--- src/rtl/spill_splitter.sv ---
// Drain side of the task-spill path: reads a spilled slot back into the task queue,
// then retires the slot in its chunk counter and returns full chunks to the free stack.
module spill_splitter #(
    parameter int unsigned TASKS_PER_SPLITTER      = 8,
    parameter int unsigned LOG_TASK_BYTES          = 4,
    parameter int unsigned LOG_SPLITTERS_PER_CHUNK = 2,
    parameter int unsigned LOG_STACK_ENTRY_BYTES   = 2,
    parameter int unsigned TQ_WIDTH                = 128
) (
    input  logic                clk,
    input  logic                rstn,
    input  logic                cfg_start,
    input  logic [37:0]         cfg_spill_base,
    input  logic [37:0]         cfg_stack_base,
    input  logic [37:0]         cfg_scratch_base,
    input  logic [37:0]         cfg_stack_ptr_addr,
    input  logic                split_valid,
    output logic                split_ready,
    input  logic [15:0]         split_coal_id,
    output logic                out_valid,
    input  logic                out_ready,
    output logic [TQ_WIDTH-1:0] out_task,
    output logic                stack_lock_out,
    input  logic                stack_lock_in,
    output logic                arvalid,
    input  logic                arready,
    output logic [63:0]         araddr,
    output logic [7:0]          arlen,
    output logic [2:0]          arsize,
    input  logic                rvalid,
    output logic                rready,
    input  logic [511:0]        rdata,
    input  logic                rlast,
    output logic                awvalid,
    input  logic                awready,
    output logic [63:0]         awaddr,
    output logic [7:0]          awlen,
    output logic [2:0]          awsize,
    output logic                wvalid,
    input  logic                wready,
    output logic [511:0]        wdata,
    output logic [63:0]         wstrb,
    output logic                wlast,
    input  logic                bvalid,
    output logic                bready,
    output logic                busy,
    output logic                err
);

    localparam int unsigned BEAT_W     = (TASKS_PER_SPLITTER > 1) ? $clog2(TASKS_PER_SPLITTER) : 1;
    localparam int unsigned SLOT_SHIFT = LOG_TASK_BYTES + $clog2(TASKS_PER_SPLITTER);
    localparam logic [BEAT_W-1:0] BEAT_LAST = BEAT_W'(TASKS_PER_SPLITTER - 1);
    localparam logic [31:0] SLOTS_PER_CHUNK = 32'(1 << LOG_SPLITTERS_PER_CHUNK);

    typedef enum logic [3:0] {
        IDLE, RD_SLOT, STREAM, GRAB_LOCK, CHECK_LOCK, RD_CNT, RD_CNT_WAIT, WR_CNT,
        WR_CNT_WAIT, RD_PTR, RD_PTR_WAIT, WR_ENTRY, WR_ENTRY_WAIT, WR_PTR, WR_PTR_WAIT, RELEASE
    } state_t;

    state_t            state_q, state_d;
    logic [15:0]       coal_q, coal_d;
    logic [31:0]       cnt_q, cnt_d;
    logic [15:0]       ptr_q, ptr_d;
    logic [BEAT_W-1:0] beat_q, beat_d;
    logic              lock_q, lock_d;
    logic              err_q, err_d;
    logic              aw_done_q, aw_done_d;
    logic              w_done_q, w_done_d;

    logic [15:0] chunk;
    logic [31:0] cnt_inc;
    logic        chunk_full;
    logic [15:0] ptr_dec;
    logic [63:0] slot_addr, cnt_addr, entry_addr, ptr_addr;
    logic        wr_req, wr_fire;
    logic        unused_ok;

    assign chunk      = coal_q >> LOG_SPLITTERS_PER_CHUNK;
    assign cnt_inc    = cnt_q + 32'd1;
    assign chunk_full = (cnt_inc == SLOTS_PER_CHUNK);
    assign ptr_dec    = ptr_q - 16'd1;
    assign slot_addr  = 64'(cfg_spill_base) + (64'(coal_q) << SLOT_SHIFT);
    assign cnt_addr   = 64'(cfg_scratch_base) + (64'(chunk) << 2);
    assign entry_addr = 64'(cfg_stack_base) + (64'(ptr_dec) << LOG_STACK_ENTRY_BYTES);
    assign ptr_addr   = 64'(cfg_stack_ptr_addr);

    assign out_task       = rdata[TQ_WIDTH-1:0];
    assign stack_lock_out = lock_q;
    assign err            = err_q;
    assign busy           = (state_q != IDLE);
    assign unused_ok      = ^{rlast, rdata};

    // aw and w are issued together; either may be accepted first
    assign wr_req  = (state_q == WR_CNT) || (state_q == WR_ENTRY) || (state_q == WR_PTR);
    assign wr_fire = wr_req && (aw_done_q || awready) && (w_done_q || wready);

    always_ff @(posedge clk or negedge rstn) begin
        if (!rstn) begin
            state_q   <= IDLE;
            coal_q    <= '0;
            cnt_q     <= '0;
            ptr_q     <= '0;
            beat_q    <= '0;
            lock_q    <= 1'b0;
            err_q     <= 1'b0;
            aw_done_q <= 1'b0;
            w_done_q  <= 1'b0;
        end else begin
            state_q   <= state_d;
            coal_q    <= coal_d;
            cnt_q     <= cnt_d;
            ptr_q     <= ptr_d;
            beat_q    <= beat_d;
            lock_q    <= lock_d;
            err_q     <= err_d;
            aw_done_q <= aw_done_d;
            w_done_q  <= w_done_d;
        end
    end

    always_comb begin
        state_d     = state_q;
        coal_d      = coal_q;
        cnt_d       = cnt_q;
        ptr_d       = ptr_q;
        beat_d      = beat_q;
        err_d       = err_q;
        aw_done_d   = aw_done_q;
        w_done_d    = w_done_q;
        split_ready = 1'b0;
        out_valid   = 1'b0;
        arvalid     = 1'b0;
        araddr      = '0;
        arlen       = '0;
        arsize      = '0;
        rready      = 1'b0;
        awaddr      = '0;
        awlen       = '0;
        awsize      = '0;
        wdata       = '0;
        bready      = 1'b0;

        case (state_q)
            IDLE: begin
                split_ready = cfg_start;
                if (cfg_start && split_valid) begin
                    coal_d  = split_coal_id;
                    beat_d  = '0;
                    state_d = RD_SLOT;
                end
            end
            RD_SLOT: begin
                arvalid = 1'b1;
                araddr  = slot_addr;
                arlen   = 8'(TASKS_PER_SPLITTER - 1);
                arsize  = 3'(LOG_TASK_BYTES);
                if (arready) state_d = STREAM;
            end
            STREAM: begin
                out_valid = rvalid;
                rready    = out_ready;
                if (rvalid && out_ready) begin
                    if (beat_q == BEAT_LAST) begin
                        beat_d  = '0;
                        state_d = GRAB_LOCK;
                    end else begin
                        beat_d = BEAT_W'(beat_q + 1'b1);
                    end
                end
            end
            GRAB_LOCK: begin
                if (!stack_lock_in) state_d = CHECK_LOCK;
            end
            CHECK_LOCK: state_d = RD_CNT;
            RD_CNT: begin
                arvalid = 1'b1;
                araddr  = cnt_addr;
                arsize  = 3'd2;
                if (arready) state_d = RD_CNT_WAIT;
            end
            RD_CNT_WAIT: begin
                rready = 1'b1;
                if (rvalid) begin
                    cnt_d   = rdata[31:0];
                    state_d = WR_CNT;
                end
            end
            WR_CNT: begin
                awaddr = cnt_addr;
                awsize = 3'd2;
                wdata  = 512'(chunk_full ? 32'd0 : cnt_inc);
                if (wr_fire) state_d = WR_CNT_WAIT;
            end
            WR_CNT_WAIT: begin
                bready = 1'b1;
                if (bvalid) state_d = chunk_full ? RD_PTR : RELEASE;
            end
            RD_PTR: begin
                arvalid = 1'b1;
                araddr  = ptr_addr;
                arsize  = 3'd1;
                if (arready) state_d = RD_PTR_WAIT;
            end
            RD_PTR_WAIT: begin
                rready = 1'b1;
                if (rvalid) begin
                    ptr_d = rdata[15:0];
                    if (rdata[15:0] == 16'd0) begin
                        err_d   = 1'b1;
                        state_d = RELEASE;
                    end else begin
                        state_d = WR_ENTRY;
                    end
                end
            end
            WR_ENTRY: begin
                awaddr = entry_addr;
                awsize = 3'(LOG_STACK_ENTRY_BYTES);
                wdata  = 512'(chunk);
                if (wr_fire) state_d = WR_ENTRY_WAIT;
            end
            WR_ENTRY_WAIT: begin
                bready = 1'b1;
                if (bvalid) state_d = WR_PTR;
            end
            WR_PTR: begin
                awaddr = ptr_addr;
                awsize = 3'd1;
                wdata  = 512'(ptr_dec);
                if (wr_fire) state_d = WR_PTR_WAIT;
            end
            WR_PTR_WAIT: begin
                bready = 1'b1;
                if (bvalid) state_d = RELEASE;
            end
            RELEASE: state_d = IDLE;
            default: state_d = IDLE;
        endcase

        if (wr_req) begin
            aw_done_d = wr_fire ? 1'b0 : (aw_done_q || awready);
            w_done_d  = wr_fire ? 1'b0 : (w_done_q || wready);
        end

        // lock is held from CHECK_LOCK through the last write response; dropped on entering RELEASE
        lock_d = state_d inside {CHECK_LOCK, RD_CNT, RD_CNT_WAIT, WR_CNT, WR_CNT_WAIT, RD_PTR,
                                 RD_PTR_WAIT, WR_ENTRY, WR_ENTRY_WAIT, WR_PTR, WR_PTR_WAIT};
    end

    assign awvalid = wr_req && !aw_done_q;
    assign wvalid  = wr_req && !w_done_q;
    assign wlast   = wvalid;
    assign wstrb   = wvalid ? '1 : '0;

endmodule

--- config.mk ---
export PLATFORM = ihp-sg13g2
export DESIGN_NAME = spill_splitter
export DESIGN_NICKNAME = d
export VERILOG_FILES = /design/src/rtl/spill_splitter.sv
export SDC_FILE = /design/constraint.sdc
export NUM_CORES = 1
export LEC_CHECK = 0
export BUFFER_PORTS_ARGS = -buffer_cell sg13g2_buf_2
export CORE_AREA = 18 18 512 515
export DETAILED_ROUTE_END_ITERATION = 10
export DIE_AREA = 0 0 530 533
export RECOVER_POWER = 25
export SYNTH_ARGS = -nofsm -noshare
export SYNTH_HDL_FRONTEND = slang
export SYNTH_SLANG_ARGS = --single-unit
--- constraint.sdc ---
create_clock -name clk -period 2.85 [get_ports clk]
set_clock_uncertainty 0.2 [all_clocks]
set_input_delay 0.1425 -clock clk [delete_from_list [all_inputs] [get_ports clk]]
set_output_delay 0.1425 -clock clk [all_outputs]
set_load 0.05 [all_outputs]
### Word-level counts from Yosys, hierarchy flattened

Cells that the tools add are included.

* muxes and demuxes: 37
* $add $sub $neg: 6
* reduce and logical (&&, ||, !) cells: 26
* equal/unequal tests: 30

Operator list (count)
* 39-bit one-hot mux with 3 select lines: 2
* 32-bit one-hot mux with 3 select lines: 1
* 64-bit two-way mux: 1
* 4-bit one-hot mux with 16 select lines: 1
* 4-bit equality test, second input constant: 15
* 4-bit two-way mux: 15
* 38-bit by 16-bit adder with 39-bit output: 1
* 38-bit by 18-bit adder with 39-bit output: 1
* 38-bit by 23-bit adder with 39-bit output: 1
* 32-bit by 1-bit adder with 32-bit output, second input constant: 1
* 32-bit by 3-bit equality test with 1-bit output, second input constant: 1
* 4-bit by 3-bit equality test with 1-bit output, second input constant: 8
* 32-bit two-way mux: 1
* 3-bit two-way mux: 6
* 16-bit zero test: 1
* 16-bit by 1-bit subtractor with 16-bit output, second input constant: 1
* 11-bit nonzero test: 1
* 3-bit one-hot mux with 3 select lines: 1
* 4-bit by 2-bit equality test with 1-bit output, second input constant: 2
* 1-bit logical AND: 6
* 1-bit two-way mux: 6
* 3-bit one-hot mux with 2 select lines: 1
* 2-bit AND reduction: 3
* 3-bit AND reduction: 2
* 13 further kinds: 20

* bits in registers: 75
* input bits: 692
* output and inout port bits: 865
* logic and storage cells: 108

### Logic depth before layout (Yosys ltp)

Gate-level depths: netlist of the first run.

* word-level depth: 9
* mapped depth: 16
* mapped depth without buffers: 12

### Least setup slack after synthesis of the first run

Ideal clock, no wire load.

* path kind: flip-flop to output port
* start: reg ptr_q[0]
* end: out awaddr[31]
* stages on the path, launching flop included: 16
* data arrival time: 2.475 ns
* data required time: 2.508 ns
* slack: 0.033 ns
* cells stage by stage: dfrbpq_1 > buf_8 > or2_1 > buf_2 > a221oi_1 > nor4_1 > nor4_2 > nand2_2 > a221oi_1 > buf_2 > o21ai_1 > nor4_2 > nor4_2 > buf_4 > a22oi_1 > nand4_1

* word-level cells in the longest chain between the ends: 3

Ends and longest elaborated chain
* start: declaration: RTL line 63 `logic [15:0] ptr_q, ptr_d;`
* start signal: assignment: RTL line 112 `ptr_q <= ptr_d;`
* 16-bit by 1-bit subtractor with 16-bit output: RTL line 81 `assign ptr_dec = ptr_q - 16'd1;`
* 38-bit by 18-bit adder with 39-bit output: RTL line 84 `assign entry_addr = 64'(cfg_stack_base) + (64'(ptr_dec) << LOG_STACK_ENTRY_BYTES);`
* 39-bit one-hot mux with 3 select lines: RTL line 143 `case (state_q)`
* end: declaration: RTL line 36 `output logic [63:0] awaddr,`

No other way between the ends.

### Worst setup path after layout of the first run

* start: reg ptr_q[0]
* end: out awaddr[36]

The elaborated chain is that of the path after synthesis.

==> results of run 1 <==
## worst max-delay path, cell delays in order (launching register included)
cell	delay, ps
dfrbpq_2	210
buf_1	90
or2_1	140
a221oi_1	180
a221oi_1	150
nor4_2	230
nand3_1	120
a221oi_1	200
buf_2	150
o21ai_1	80
buf_1	90
nor4_2	150
buf_8	130
buf_16	80
nor4_2	40
xnor2_1	120
o21ai_1	160
buf_4	180
## layout make-up
type	instances	area [µm²]	share of cell area
Multi-Input combinational cell	1161	12610	0.4190
Timing Repair Buffer	754	8687	0.2888
Tie cell	544	3948	0.1312
Sequential cell	75	3683	0.1224
Clock buffer	17	771.1	0.02563
Inverter	63	344.7	0.01146
Clock inverter	5	27.22	0.0009046
Antenna cell	3	16.33	0.0005428
## how the worst max path moves through the flow
stage,start,end,cells after the start
after floorplan,ptr_q[0],awaddr[31],15
after global placement,ptr_q[0],awaddr[15],17
after detailed placement,ptr_q[0],awaddr[28],18
after CTS,ptr_q[2],awaddr[31],18
after global routing,ptr_q[0],awaddr[20],18
final,ptr_q[0],awaddr[36],17
## kinds of logic (layout without fill, tap and decap cells)
logic type	Yosys count	after routing	synth area share
flops	75	75	0.1606
xor+xnor	177	177	0.1123
other cells	1	547	0.0003172
simple gates	573	573	0.2301
mux	51	51	0.04044
compound gates	360	360	0.1598
buf+inv	942	839	0.2965
## registers in the layout, indices dropped and copies added, names as in the netlist
signal,flops
coal_q,16
stack_lock_out,1
state_q,4
ptr_q,16
beat_q,3
err,1
aw_done_q,1
w_done_q,1
cnt_q,32
## power by group through the flow
stage / combinational, mW / clock, mW / sequential (mW)
after global routing: 9.30 / 1.33 / 2.55
after detailed placement: 8.21 / 0 / 2.49
after global placement: 8.17 / 0 / 2.48
final: 8.75 / 1.27 / 2.49
after floorplan: 5.57 / 0 / 2.24
after CTS: 8.50 / 1.29 / 2.49
## what timing repair did
action | 4_1_cts | 5_1_grt
pin swaps | 45 | 54
setup buffers | 28 | 28
gates resized for setup | 59 | 42
endpoints found under the hold margin | 65 | 0
hold buffers | 53 | 0
endpoints found under the setup margin | 46 | 55
## synthesized netlist by cell type (all sizes together)
library cell / number
xnor2: 112
a22oi: 91
inv: 63
o21ai: 164
a21o: 27
or3: 9
nand4: 49
or4: 8
nor2b: 18
tielo: 1
and4: 15
nor4: 38
xor2: 65
nand2: 123
nand3b: 12
a221oi: 24
nand2b: 21
nand3: 60
buf: 879
and3: 13
mux2: 51
dfrbpq: 75
nor2: 108
a21oi: 54
or2: 25
and2: 28
nor3: 46
## per-layer routing
metal / GRT usage / wire length (µm) / part of all wire / up-vias
Metal1: - / - / - / 6950
Metal2: 0.09608 / 46950 / 0.40 / 6805
Metal3: 0.09668 / 63410 / 0.55 / 635
Metal4: 0.005536 / 5218 / 0.045 / 54
Metal5: 0 / 425 / 0.0037 / -
==> summary.txt, run 1 <==
outcome = complete, but fails checks
failing checks = fanout limit, setup timing
Clock Pin Slew Worst Setup and Hold Paths = 30 ps
placed cell area = 27,350 µm²
Placed Cells = 2,492
Avg Cell Area, Syn = 10.50 µm²
cell count after synthesis = 2,179
clock power share = 0.102
HP Class = input port to flop
routability cong. = 0.6091
routed via count = 14,444
Final Cycle Share = 1.072
Setup TNS = -3675 ps
Worst-Margin Slew = 476.3 ps
DRC = 0
Min-Delay Endpoint = cnt_q[15]
cell internal pwr = 6.061 mW
Initial DRT Pass Iterations = 7
row cnt = 131
largest fanout on the critical path = 7
Area contributors post-synth = buf_1 (27%), dfrbpq_1 (16%), xnor2_1 (7.1%)
Die ar. = 282,500 µm²
arrival time of the worst setup path = 2710 ps
maxcap violations = 0
Slew Limit Headroom = 0.8101
#FFs+latches synth = 75
synthesized cell area = 22,890 µm²
first-pass GRT wire length = 147,400 µm
GRT overflow = 0
Post-Route WL = 116,000 µm
clk buf depth = 2
Final nets = 3,308
Hold WS = 25.05 ps
clock latency on the worst-skew pair = 220 ps
synth warn = 1
n_taps = 0
initial core utilization = 0.09367
Psw = 6.438 mW
Die H = 533 µm
CTS root buf = buf_16
Max Freq = 0.3272 GHz
vias in the first global route = 14,609
detailed placement HPWL = 104,700 µm
initial antenna violation count = 26
max-fanout violation count = 1
peak supply drop = 10.11 mV
largest net degree at the start of global routing = 17
Pwr Density = 415.9 nW/µm²
post-route insts no fill = 2,622
Hold Startpoint = rdata[15]
fraction of layout cells with a size suffix above 1 = 0.2123
H-tree depth = 4
Worst R2R End = state_q[1]
flop2flop setup slack = 130 ps
Fin. Hold Viols = 0
worst flop-to-flop path startpoint = cnt_q[1]
fillcell total = 18,244
hold path cells = 2
r2r worst-path depth = 11
CTS tree = done
PortBufs = 435
Power Total = 12.51 mW
CORE AREA = 244,300 µm²
pre-CTS setup slack = -67.84 ps
most frequent cells in the layout = tielo (544), buf_2 (370), buf_1 (201), o21ai_1 (164), nand2_1 (121)
Sw Share = 0.5145
share of power burned in registers = 0.199
final core utilization = 0.1231
die width = 530 µm
RSZ-0062 raised after global routing = yes
Yosys top cell by area = buf_1
commonest non-fill, non-tap cell in the layout = tielo
Startpoint Class = flop
Critical Path Sink Type = primary output
Seq/Total Area, Yosys = 0.1606
post-route setup slack = -205.9 ps
total track usage = 0.04962
via density per instance = 5.509
Distinct cells, synth = 33
# clock sinks = 75
Lkg Pwr = 13,530 nW
Worst EP required = 2510 ps
Iteration-0 DRC Markers = 1,048
ANT nets after route = 0
Final setup viols = 26
WL/cell = 44.24 µm
io pins = 1,557
pins over their slew limit = 0
CTS buffer count = 17
Final Cell Area = 30,080 µm²
WS Path Type = flop to primary output
top cell type's share of synthesized area = 0.2740
min cycle time layout = 3056 ps
Logic pwr share = 0.699
Layout area overhead = 31.45%
Note: power is estimated with default switching activity, not from simulation.
==> inputs of run 2 (changes only) <==
- REMOVE_ABC_BUFFERS: default -> 1
==> run 2 against run 1 <==
The run ends with hold timing, fanout limit, setup timing unresolved. Routed wire length is 27% higher. Hold slack worse by 39 ps. Flip-flop and latch count stayed put. Sequential power hardly changed. Core utilization is 0.25 points lower. Register-to-register slack better by 220 ps. Global-route usage is 1.3 points higher. Cell count is 0.57% higher. Total power is 5.3% lower. First-iteration DRC count is 13% lower.
==> summary.txt, run 2 (same netlist as run 1, synthesis figures left out) <==
Initial DRT Pass Iterations = 4 (was 7)
clk buf depth = 2 (unchanged)
routed wl Metal3 = 84,160 µm (was 63,410 µm)
fillcell total = 18,297 (was 18,244)
ANT nets after route = 0 (unchanged)
first-pass GRT wire length = 177,100 µm (was 147,400 µm)
wl on Metal2 = 53,700 µm (was 46,950 µm)
Final Cell Area = 29,470 µm² (was 30,080 µm²)
HP Class = input port to flop (unchanged)
DRC = 0 (unchanged)
routed via count = 14,381 (was 14,444)
Critical Path Sink Type = primary output (unchanged)
Crit path top cell by count = buf_2
Largest regs = cnt_q: 32 flops, coal_q: 16 flops, ptr_q: 16 flops (unchanged)
Layout area overhead = 28.77% (was 31.45%)
n_taps = 0 (unchanged)
Final nets = 3,325 (was 3,308)
pins over their slew limit = 0 (unchanged)
RSZ-0062 raised after global routing = yes (unchanged)
Slew Limit Headroom = 0.7929 (was 0.8101)
maxcap violations = 0 (unchanged)
Worst EP required = 2510 ps (about the same)
peak supply drop = 6.437 mV (was 10.11 mV)
routability cong. = 0.5923 (was 0.6091)
PortBufs = 435 (unchanged)
CTS tree = done (unchanged)
Power Total = 11.85 mW (was 12.51 mW)
initial core utilization = 0.09367 (unchanged)
CP max stage delay = 200 ps (was 230 ps)
worst path cell trace = buf_8 -> buf_2 -> nor4_2 -> buf_2 -> buf_8 -> nand3_1 -> buf_1 -> nand3_1 -> nand4_1 -> a221oi_1 -> o21ai_1 -> a221oi_1 -> buf_2 -> buf_8 -> nor4_2 -> nor4_2 -> xor2_1 -> o21ai_1 -> buf_2 -> buf_16 (was buf_1 -> or2_1 -> a221oi_1 -> a221oi_1 -> nor4_2 -> nand3_1 -> a221oi_1 -> buf_2 -> o21ai_1 -> buf_1 -> nor4_2 -> buf_8 -> buf_16 -> nor4_2 -> xnor2_1 -> o21ai_1 -> buf_4)
clock latency on the worst-skew pair = 220 ps (about the same)
Fin. Hold Viols = 1 (was 0)
Final Cycle Share = 1.089 (was 1.072)
Final setup viols = 26 (unchanged)
Crit-path slowest cell = o21ai_1 (was nor4_2)
H-tree depth = 4 (unchanged)
pre-CTS setup slack = -148.1 ps (was -67.84 ps)
Startpoint Class = flop (unchanged)
fraction of layout cells with a size suffix above 1 = 0.2189 (was 0.2123)
Iteration-0 DRC Markers = 912 (was 1,048)
Die H = 533 µm (unchanged)
Clock Pin Slew Worst Setup and Hold Paths = 20 ps (was 30 ps)
post-route setup slack = -254.8 ps (was -205.9 ps)
Post-Route WL = 146,700 µm (was 116,000 µm)
die width = 530 µm (unchanged)
Worst-Margin Slew = 519.2 ps (was 476.3 ps)
CTS root buf = buf_16 (unchanged)
placed cell area = 26,450 µm² (was 27,350 µm²)
Metal4 wire len = 3226 µm (was 5218 µm)
Die ar. = 282,500 µm² (unchanged)
Lkg Pwr = 13,530 nW (about the same)
kind of cell adding the most delay to the critical path = buffers and inverters (was compound AO/OA/AOI/OAI gates)
io pins = 1,557 (unchanged)
Most flops, register = cnt_q (unchanged)
max FFs per register = 32 (unchanged)
CP Launch Point = ptr_q[0] (unchanged)
largest fanout on the critical path = 6 (was 7)
vias in the first global route = 14,050 (was 14,609)
max-fanout violation count = 1 (unchanged)
initial antenna violation count = 35 (was 26)
CTS buffer count = 17 (unchanged)
Max Freq = 0.3221 GHz (was 0.3272 GHz)
WP buf/inv = 9 (was 6)
WS Path Type = flop to primary output (unchanged)
CORE AREA = 244,300 µm² (unchanged)
arrival time of the worst setup path = 2760 ps (was 2710 ps)
GRT overflow = 0 (unchanged)
most frequent cells in the layout = tielo (544), buf_2 (431), buf_1 (216), o21ai_1 (164), nand2_1 (118) (was tielo (544), buf_2 (370), buf_1 (201), o21ai_1 (164), nand2_1 (121))
min cycle time layout = 3105 ps (was 3056 ps)
largest net degree at the start of global routing = 17 (unchanged)
row cnt = 131 (unchanged)
# clock sinks = 75 (unchanged)
failing checks = hold timing, fanout limit, setup timing (was fanout limit, setup timing)
Hold Startpoint = rdata[26] (was rdata[15])
detailed placement HPWL = 135,100 µm (was 104,700 µm)
WL/cell = 55.65 µm (was 44.24 µm)
worst flop-to-flop path startpoint = cnt_q[1] (unchanged)
Hold WS = -13.92 ps (was 25.05 ps)
total track usage = 0.06280 (was 0.04962)
via density per instance = 5.454 (was 5.509)
Pwr Density = 402.2 nW/µm² (was 415.9 nW/µm²)
commonest non-fill, non-tap cell in the layout = tielo (unchanged)
outcome = complete, but fails checks (unchanged)
## run 2: what timing repair did
| item | in CTS | in global routing |
|---|---|---|
| pin swaps | 53 | 85 |
| resized for setup | 71 | 73 |
| setup buffers | 48 | 27 |
| endpoints found under the hold margin | 69 | 0 |
| setup endpoints to repair | 46 | 64 |
| hold buffers | 52 | 0 |
| gates cloned | 0 | 0 |
## run 2: path summary, 6_finish.rpt
| check | endpoint | slack (ps) | cells past startpoint |
|---|---|---|---|
| worst max-delay path | awaddr[15] | -250 | 20 |
| worst max register to register | stack_lock_out | 350 | 12 |
| min in group asynchronous | cnt_q[7] | 460 | 2 |
| max in group asynchronous | stack_lock_out | 1180 | 5 |
| worst min-delay path | cnt_q[26] | -10 | 3 |
| worst min register to register | beat_q[2] | 100 | 1 |
## run 2: layer usage
layer / global-route usage / part of all wire
Metal2: 0.1082 / 0.37
Metal3: 0.1296 / 0.57
Metal4: 0.001127 / 0.022
Metal5: 0.008565 / 0.038
## run 2: layout make-up
| class | count | area, µm² | area share |
|---|---|---|---|
| Timing Repair Buffer | 771 | 7965 | 0.2703 |
| Clock inverter | 5 | 27.22 | 0.0009235 |
| Clock buffer | 17 | 771.1 | 0.02617 |
| Tie cell | 544 | 3948 | 0.1340 |
| Inverter | 63 | 344.7 | 0.01170 |
| Multi-Input combinational cell | 1161 | 12720 | 0.4317 |
| Sequential cell | 75 | 3687 | 0.1251 |
| Antenna cell | 1 | 5.443 | 0.0001847 |
## run 2: tightest hold or removal path: cells and delay by family
family / cells / cell delay [ps]
AO/OA/AOI/OAI: 1 / 50
buffers and inverters: 1 / 80
AND/OR/NAND/NOR: 1 / 80
## run 2: stage by stage
step | hold WS (ps) | std cells | util | TNS [ps]
6_report | -13.92 | 2637 | 0.1206 | -5178
5_1_grt | 25.31 | 2637 | 0.1206 | -12120
4_1_cts | 8.700 | 2614 | 0.1181 | -4144
3_5_place_dp | 91.76 | 2495 | 0.1082 | -1402
3_3_place_gp | 84.71 | 2495 | 0.1082 | -571.9
2_1_floorplan | 38.07 | 1843 | - | -1196960
## run 2: report_power, final
part / internal [mW] / switching [mW]
clock network: 0.864 / 0.387
registers: 2.08 / 0.402
logic: 2.63 / 5.48
==> inputs of run 3 (changes only) <==
- REMOVE_ABC_BUFFERS: 1 -> default
- SKIP_CTS_REPAIR_TIMING: default -> 1
==> run 3 against run 2 <==
The flow still finishes with violations (hold timing, fanout limit, setup timing). Clock-buffer cell count unchanged. Die area unchanged. Worst setup slack improved by 68 ps. Total power increased by 4.4%. Via count decreased by 0.29%. First-iteration DRC count increased by 5.9%. Critical path depth decreased by 3. Cell count decreased by 1.3%. Core utilization increased by 0.11 points. Global-route usage decreased by 1.4 points. Flip-flop and latch count unchanged. Maximum frequency increased by 2.2%. Critical path type unchanged. Largest cell class unchanged. Highest routed layer unchanged.
==> summary.txt, run 3 (same netlist as run 1, synthesis figures left out) <==
post-route insts no fill = 2,602 (was 2,637)
routed via count = 14,339 (was 14,381)
Clock Pin Slew Worst Setup and Hold Paths = 30 ps (was 20 ps)
Largest regs = cnt_q: 32 flops, coal_q: 16 flops, ptr_q: 16 flops (unchanged)
area occupied by multi-input gates = 12,590 µm² (was 12,720 µm²)
Iteration-0 DRC Markers = 966 (was 912)
maxcap violations = 0 (unchanged)
pins over their slew limit = 0 (unchanged)
Power Total = 12.37 mW (was 11.85 mW)
H-tree depth = 4 (unchanged)
largest fanout on the critical path = 7 (was 6)
r2r worst-path depth = 12 (unchanged)
Hold WS = -1.347 ps (was -13.92 ps)
CORE AREA = 244,300 µm² (unchanged)
Pwr Density = 416.0 nW/µm² (was 402.2 nW/µm²)
n_taps = 0 (unchanged)
peak supply drop = 9.724 mV (was 6.437 mV)
Startpoint Class = flop (unchanged)
largest net degree at the start of global routing = 17 (unchanged)
Critical Path Sink Type = primary output (unchanged)
arrival time of the worst setup path = 2690 ps (was 2760 ps)
detailed placement HPWL = 104,700 µm (was 135,100 µm)
Worst EP required = 2510 ps (about the same)
fillcell total = 18,273 (was 18,297)
Post-Route WL = 115,400 µm (was 146,700 µm)
DRC = 0 (unchanged)
WL/cell = 44.33 µm (was 55.65 µm)
initial core utilization = 0.09367 (unchanged)
Worst-Margin Slew = 506.5 ps (was 519.2 ps)
Setup TNS = -3044 ps (was -5178 ps)
RSZ-0062 raised after global routing = yes (unchanged)
Max Freq = 0.3293 GHz (was 0.3221 GHz)
WS Path Type = flop to primary output (unchanged)
routability cong. = 0.6091 (was 0.5923)
fraction of layout cells with a size suffix above 1 = 0.2093 (was 0.2189)
Crit-path slowest cell = or4_1 (was o21ai_1)
min cycle time layout = 3037 ps (was 3105 ps)
initial antenna violation count = 27 (was 35)
Die ar. = 282,500 µm² (unchanged)
row cnt = 131 (unchanged)
commonest non-fill, non-tap cell in the layout = tielo (unchanged)
hold path cells = 3 (unchanged)
via density per instance = 5.511 (was 5.454)
FF/Latch Area = 3683 µm² (was 3687 µm²)
Final Cycle Share = 1.066 (was 1.089)
outcome = complete, but fails checks (unchanged)
post-route setup slack = -186.9 ps (was -254.8 ps)
total track usage = 0.04898 (was 0.06280)
Layout area overhead = 29.97% (was 28.77%)
CTS buffer count = 17 (unchanged)
PortBufs = 435 (unchanged)
first-pass GRT wire length = 144,800 µm (was 177,100 µm)
Slew Limit Headroom = 0.7980 (was 0.7929)
Initial DRT Pass Iterations = 5 (was 4)
most frequent cells in the layout = tielo (544), buf_2 (367), buf_1 (196), o21ai_1 (164), nand2_1 (122) (was tielo (544), buf_2 (431), buf_1 (216), o21ai_1 (164), nand2_1 (118))
clock latency on the worst-skew pair = 220 ps (about the same)
GRT overflow = 0 (unchanged)
vias in the first global route = 14,303 (was 14,050)
CTS root buf = buf_16 (unchanged)
ANT nets after route = 0 (unchanged)
Placed Cells = 2,492 (was 2,495)
Most flops, register = cnt_q (unchanged)
io pins = 1,557 (unchanged)
Final nets = 3,288 (was 3,325)
# clock sinks = 75 (unchanged)
failing checks = hold timing, fanout limit, setup timing (unchanged)
max FFs per register = 32 (unchanged)
CTS tree = done (unchanged)
Final setup viols = 25 (was 26)
Lkg Pwr = 13,540 nW (was 13,530 nW)
die width = 530 µm (unchanged)
Die H = 533 µm (unchanged)
HP Class = input port to flop (unchanged)
worst path cell trace = or4_1 -> buf_8 -> and3_1 -> a21o_1 -> nor4_2 -> nand3_1 -> a221oi_1 -> buf_2 -> o21ai_1 -> buf_1 -> nor4_2 -> buf_8 -> buf_8 -> nor4_2 -> xnor2_1 -> o21ai_1 -> buf_4 (was buf_8 -> buf_2 -> nor4_2 -> buf_2 -> buf_8 -> nand3_1 -> buf_1 -> nand3_1 -> nand4_1 -> a221oi_1 -> o21ai_1 -> a221oi_1 -> buf_2 -> buf_8 -> nor4_2 -> nor4_2 -> xor2_1 -> o21ai_1 -> buf_2 -> buf_16)
CP max stage delay = 250 ps (was 200 ps)
max-fanout violation count = 1 (unchanged)
clk buf depth = 2 (unchanged)
Fin. Hold Viols = 1 (unchanged)
[run 3: cell count changes in the layout (fill, tap and decap cells not counted), sizes merged]
| cell | previous run | this run |
|---|---|---|
| buf | 736 | 703 |
| dlygate4sd3 | 52 | 48 |
| antennanp | 1 | 3 |
[run 3: cell type report]
type | count | share of cell area
Multi-Input combinational cell | 1161 | 0.4232
Tie cell | 544 | 0.1327
Clock inverter | 5 | 0.0009149
Inverter | 63 | 0.01153
Timing Repair Buffer | 734 | 0.2814
Sequential cell | 75 | 0.1238
Antenna cell | 3 | 0.0005489
Clock buffer | 17 | 0.02592
[run 3: through the flow]
step                      hold slack, ps  utilization  worst slack, ps  instance area [µm²]
after detailed placement           85.20       0.1119           -67.84                27350
final                             -1.347       0.1217           -186.9                29750
after CTS                         -152.7       0.1152           -333.5                28150
after global placement             84.01       0.1119           -19.07                27350
after global routing               4.507       0.1217           -393.2                29740
after floorplan                    38.07            -            33.00                26830
[run 3: layer usage]
layer | global-route usage | wire [µm] | vias up
Metal3 | 0.09643 | 63460 | 585
Metal1 | - | - | 6915
Metal5 | 0 | 330 | -
Metal4 | 0.005580 | 5091 | 64
Metal2 | 0.09349 | 46480 | 6775
[run 3: path summary, 6_finish.rpt]
| path | end | start | slack [ps] |
|---|---|---|---|
| max in group asynchronous | coal_q[13] | rstn | 1190 |
| worst max-delay path | awaddr[36] | ptr_q[2] | -190 |
| min in group asynchronous | cnt_q[18] | rstn | 450 |
| worst min-delay path | cnt_q[13] | rdata[13] | -1 |
| worst min register to register | beat_q[2] | beat_q[2] | 90 |
| worst max register to register | stack_lock_out | cnt_q[0] | 350 |
[run 3: report_power, final]
part	total (mW)	switching [mW]	internal, mW
clock	1.28	0.397	0.865
combinational	8.60	5.59	3.01
sequential	2.50	0.418	2.08
[run 3: worst max-delay path, delay by kind of cell (launching register included)]
family,cells,cell delay [ps]
AND/OR/NAND/NOR,6,820
buffers and inverters,6,750
AO/OA/AOI/OAI,4,590
flip-flops,1,200
XOR/XNOR,1,120
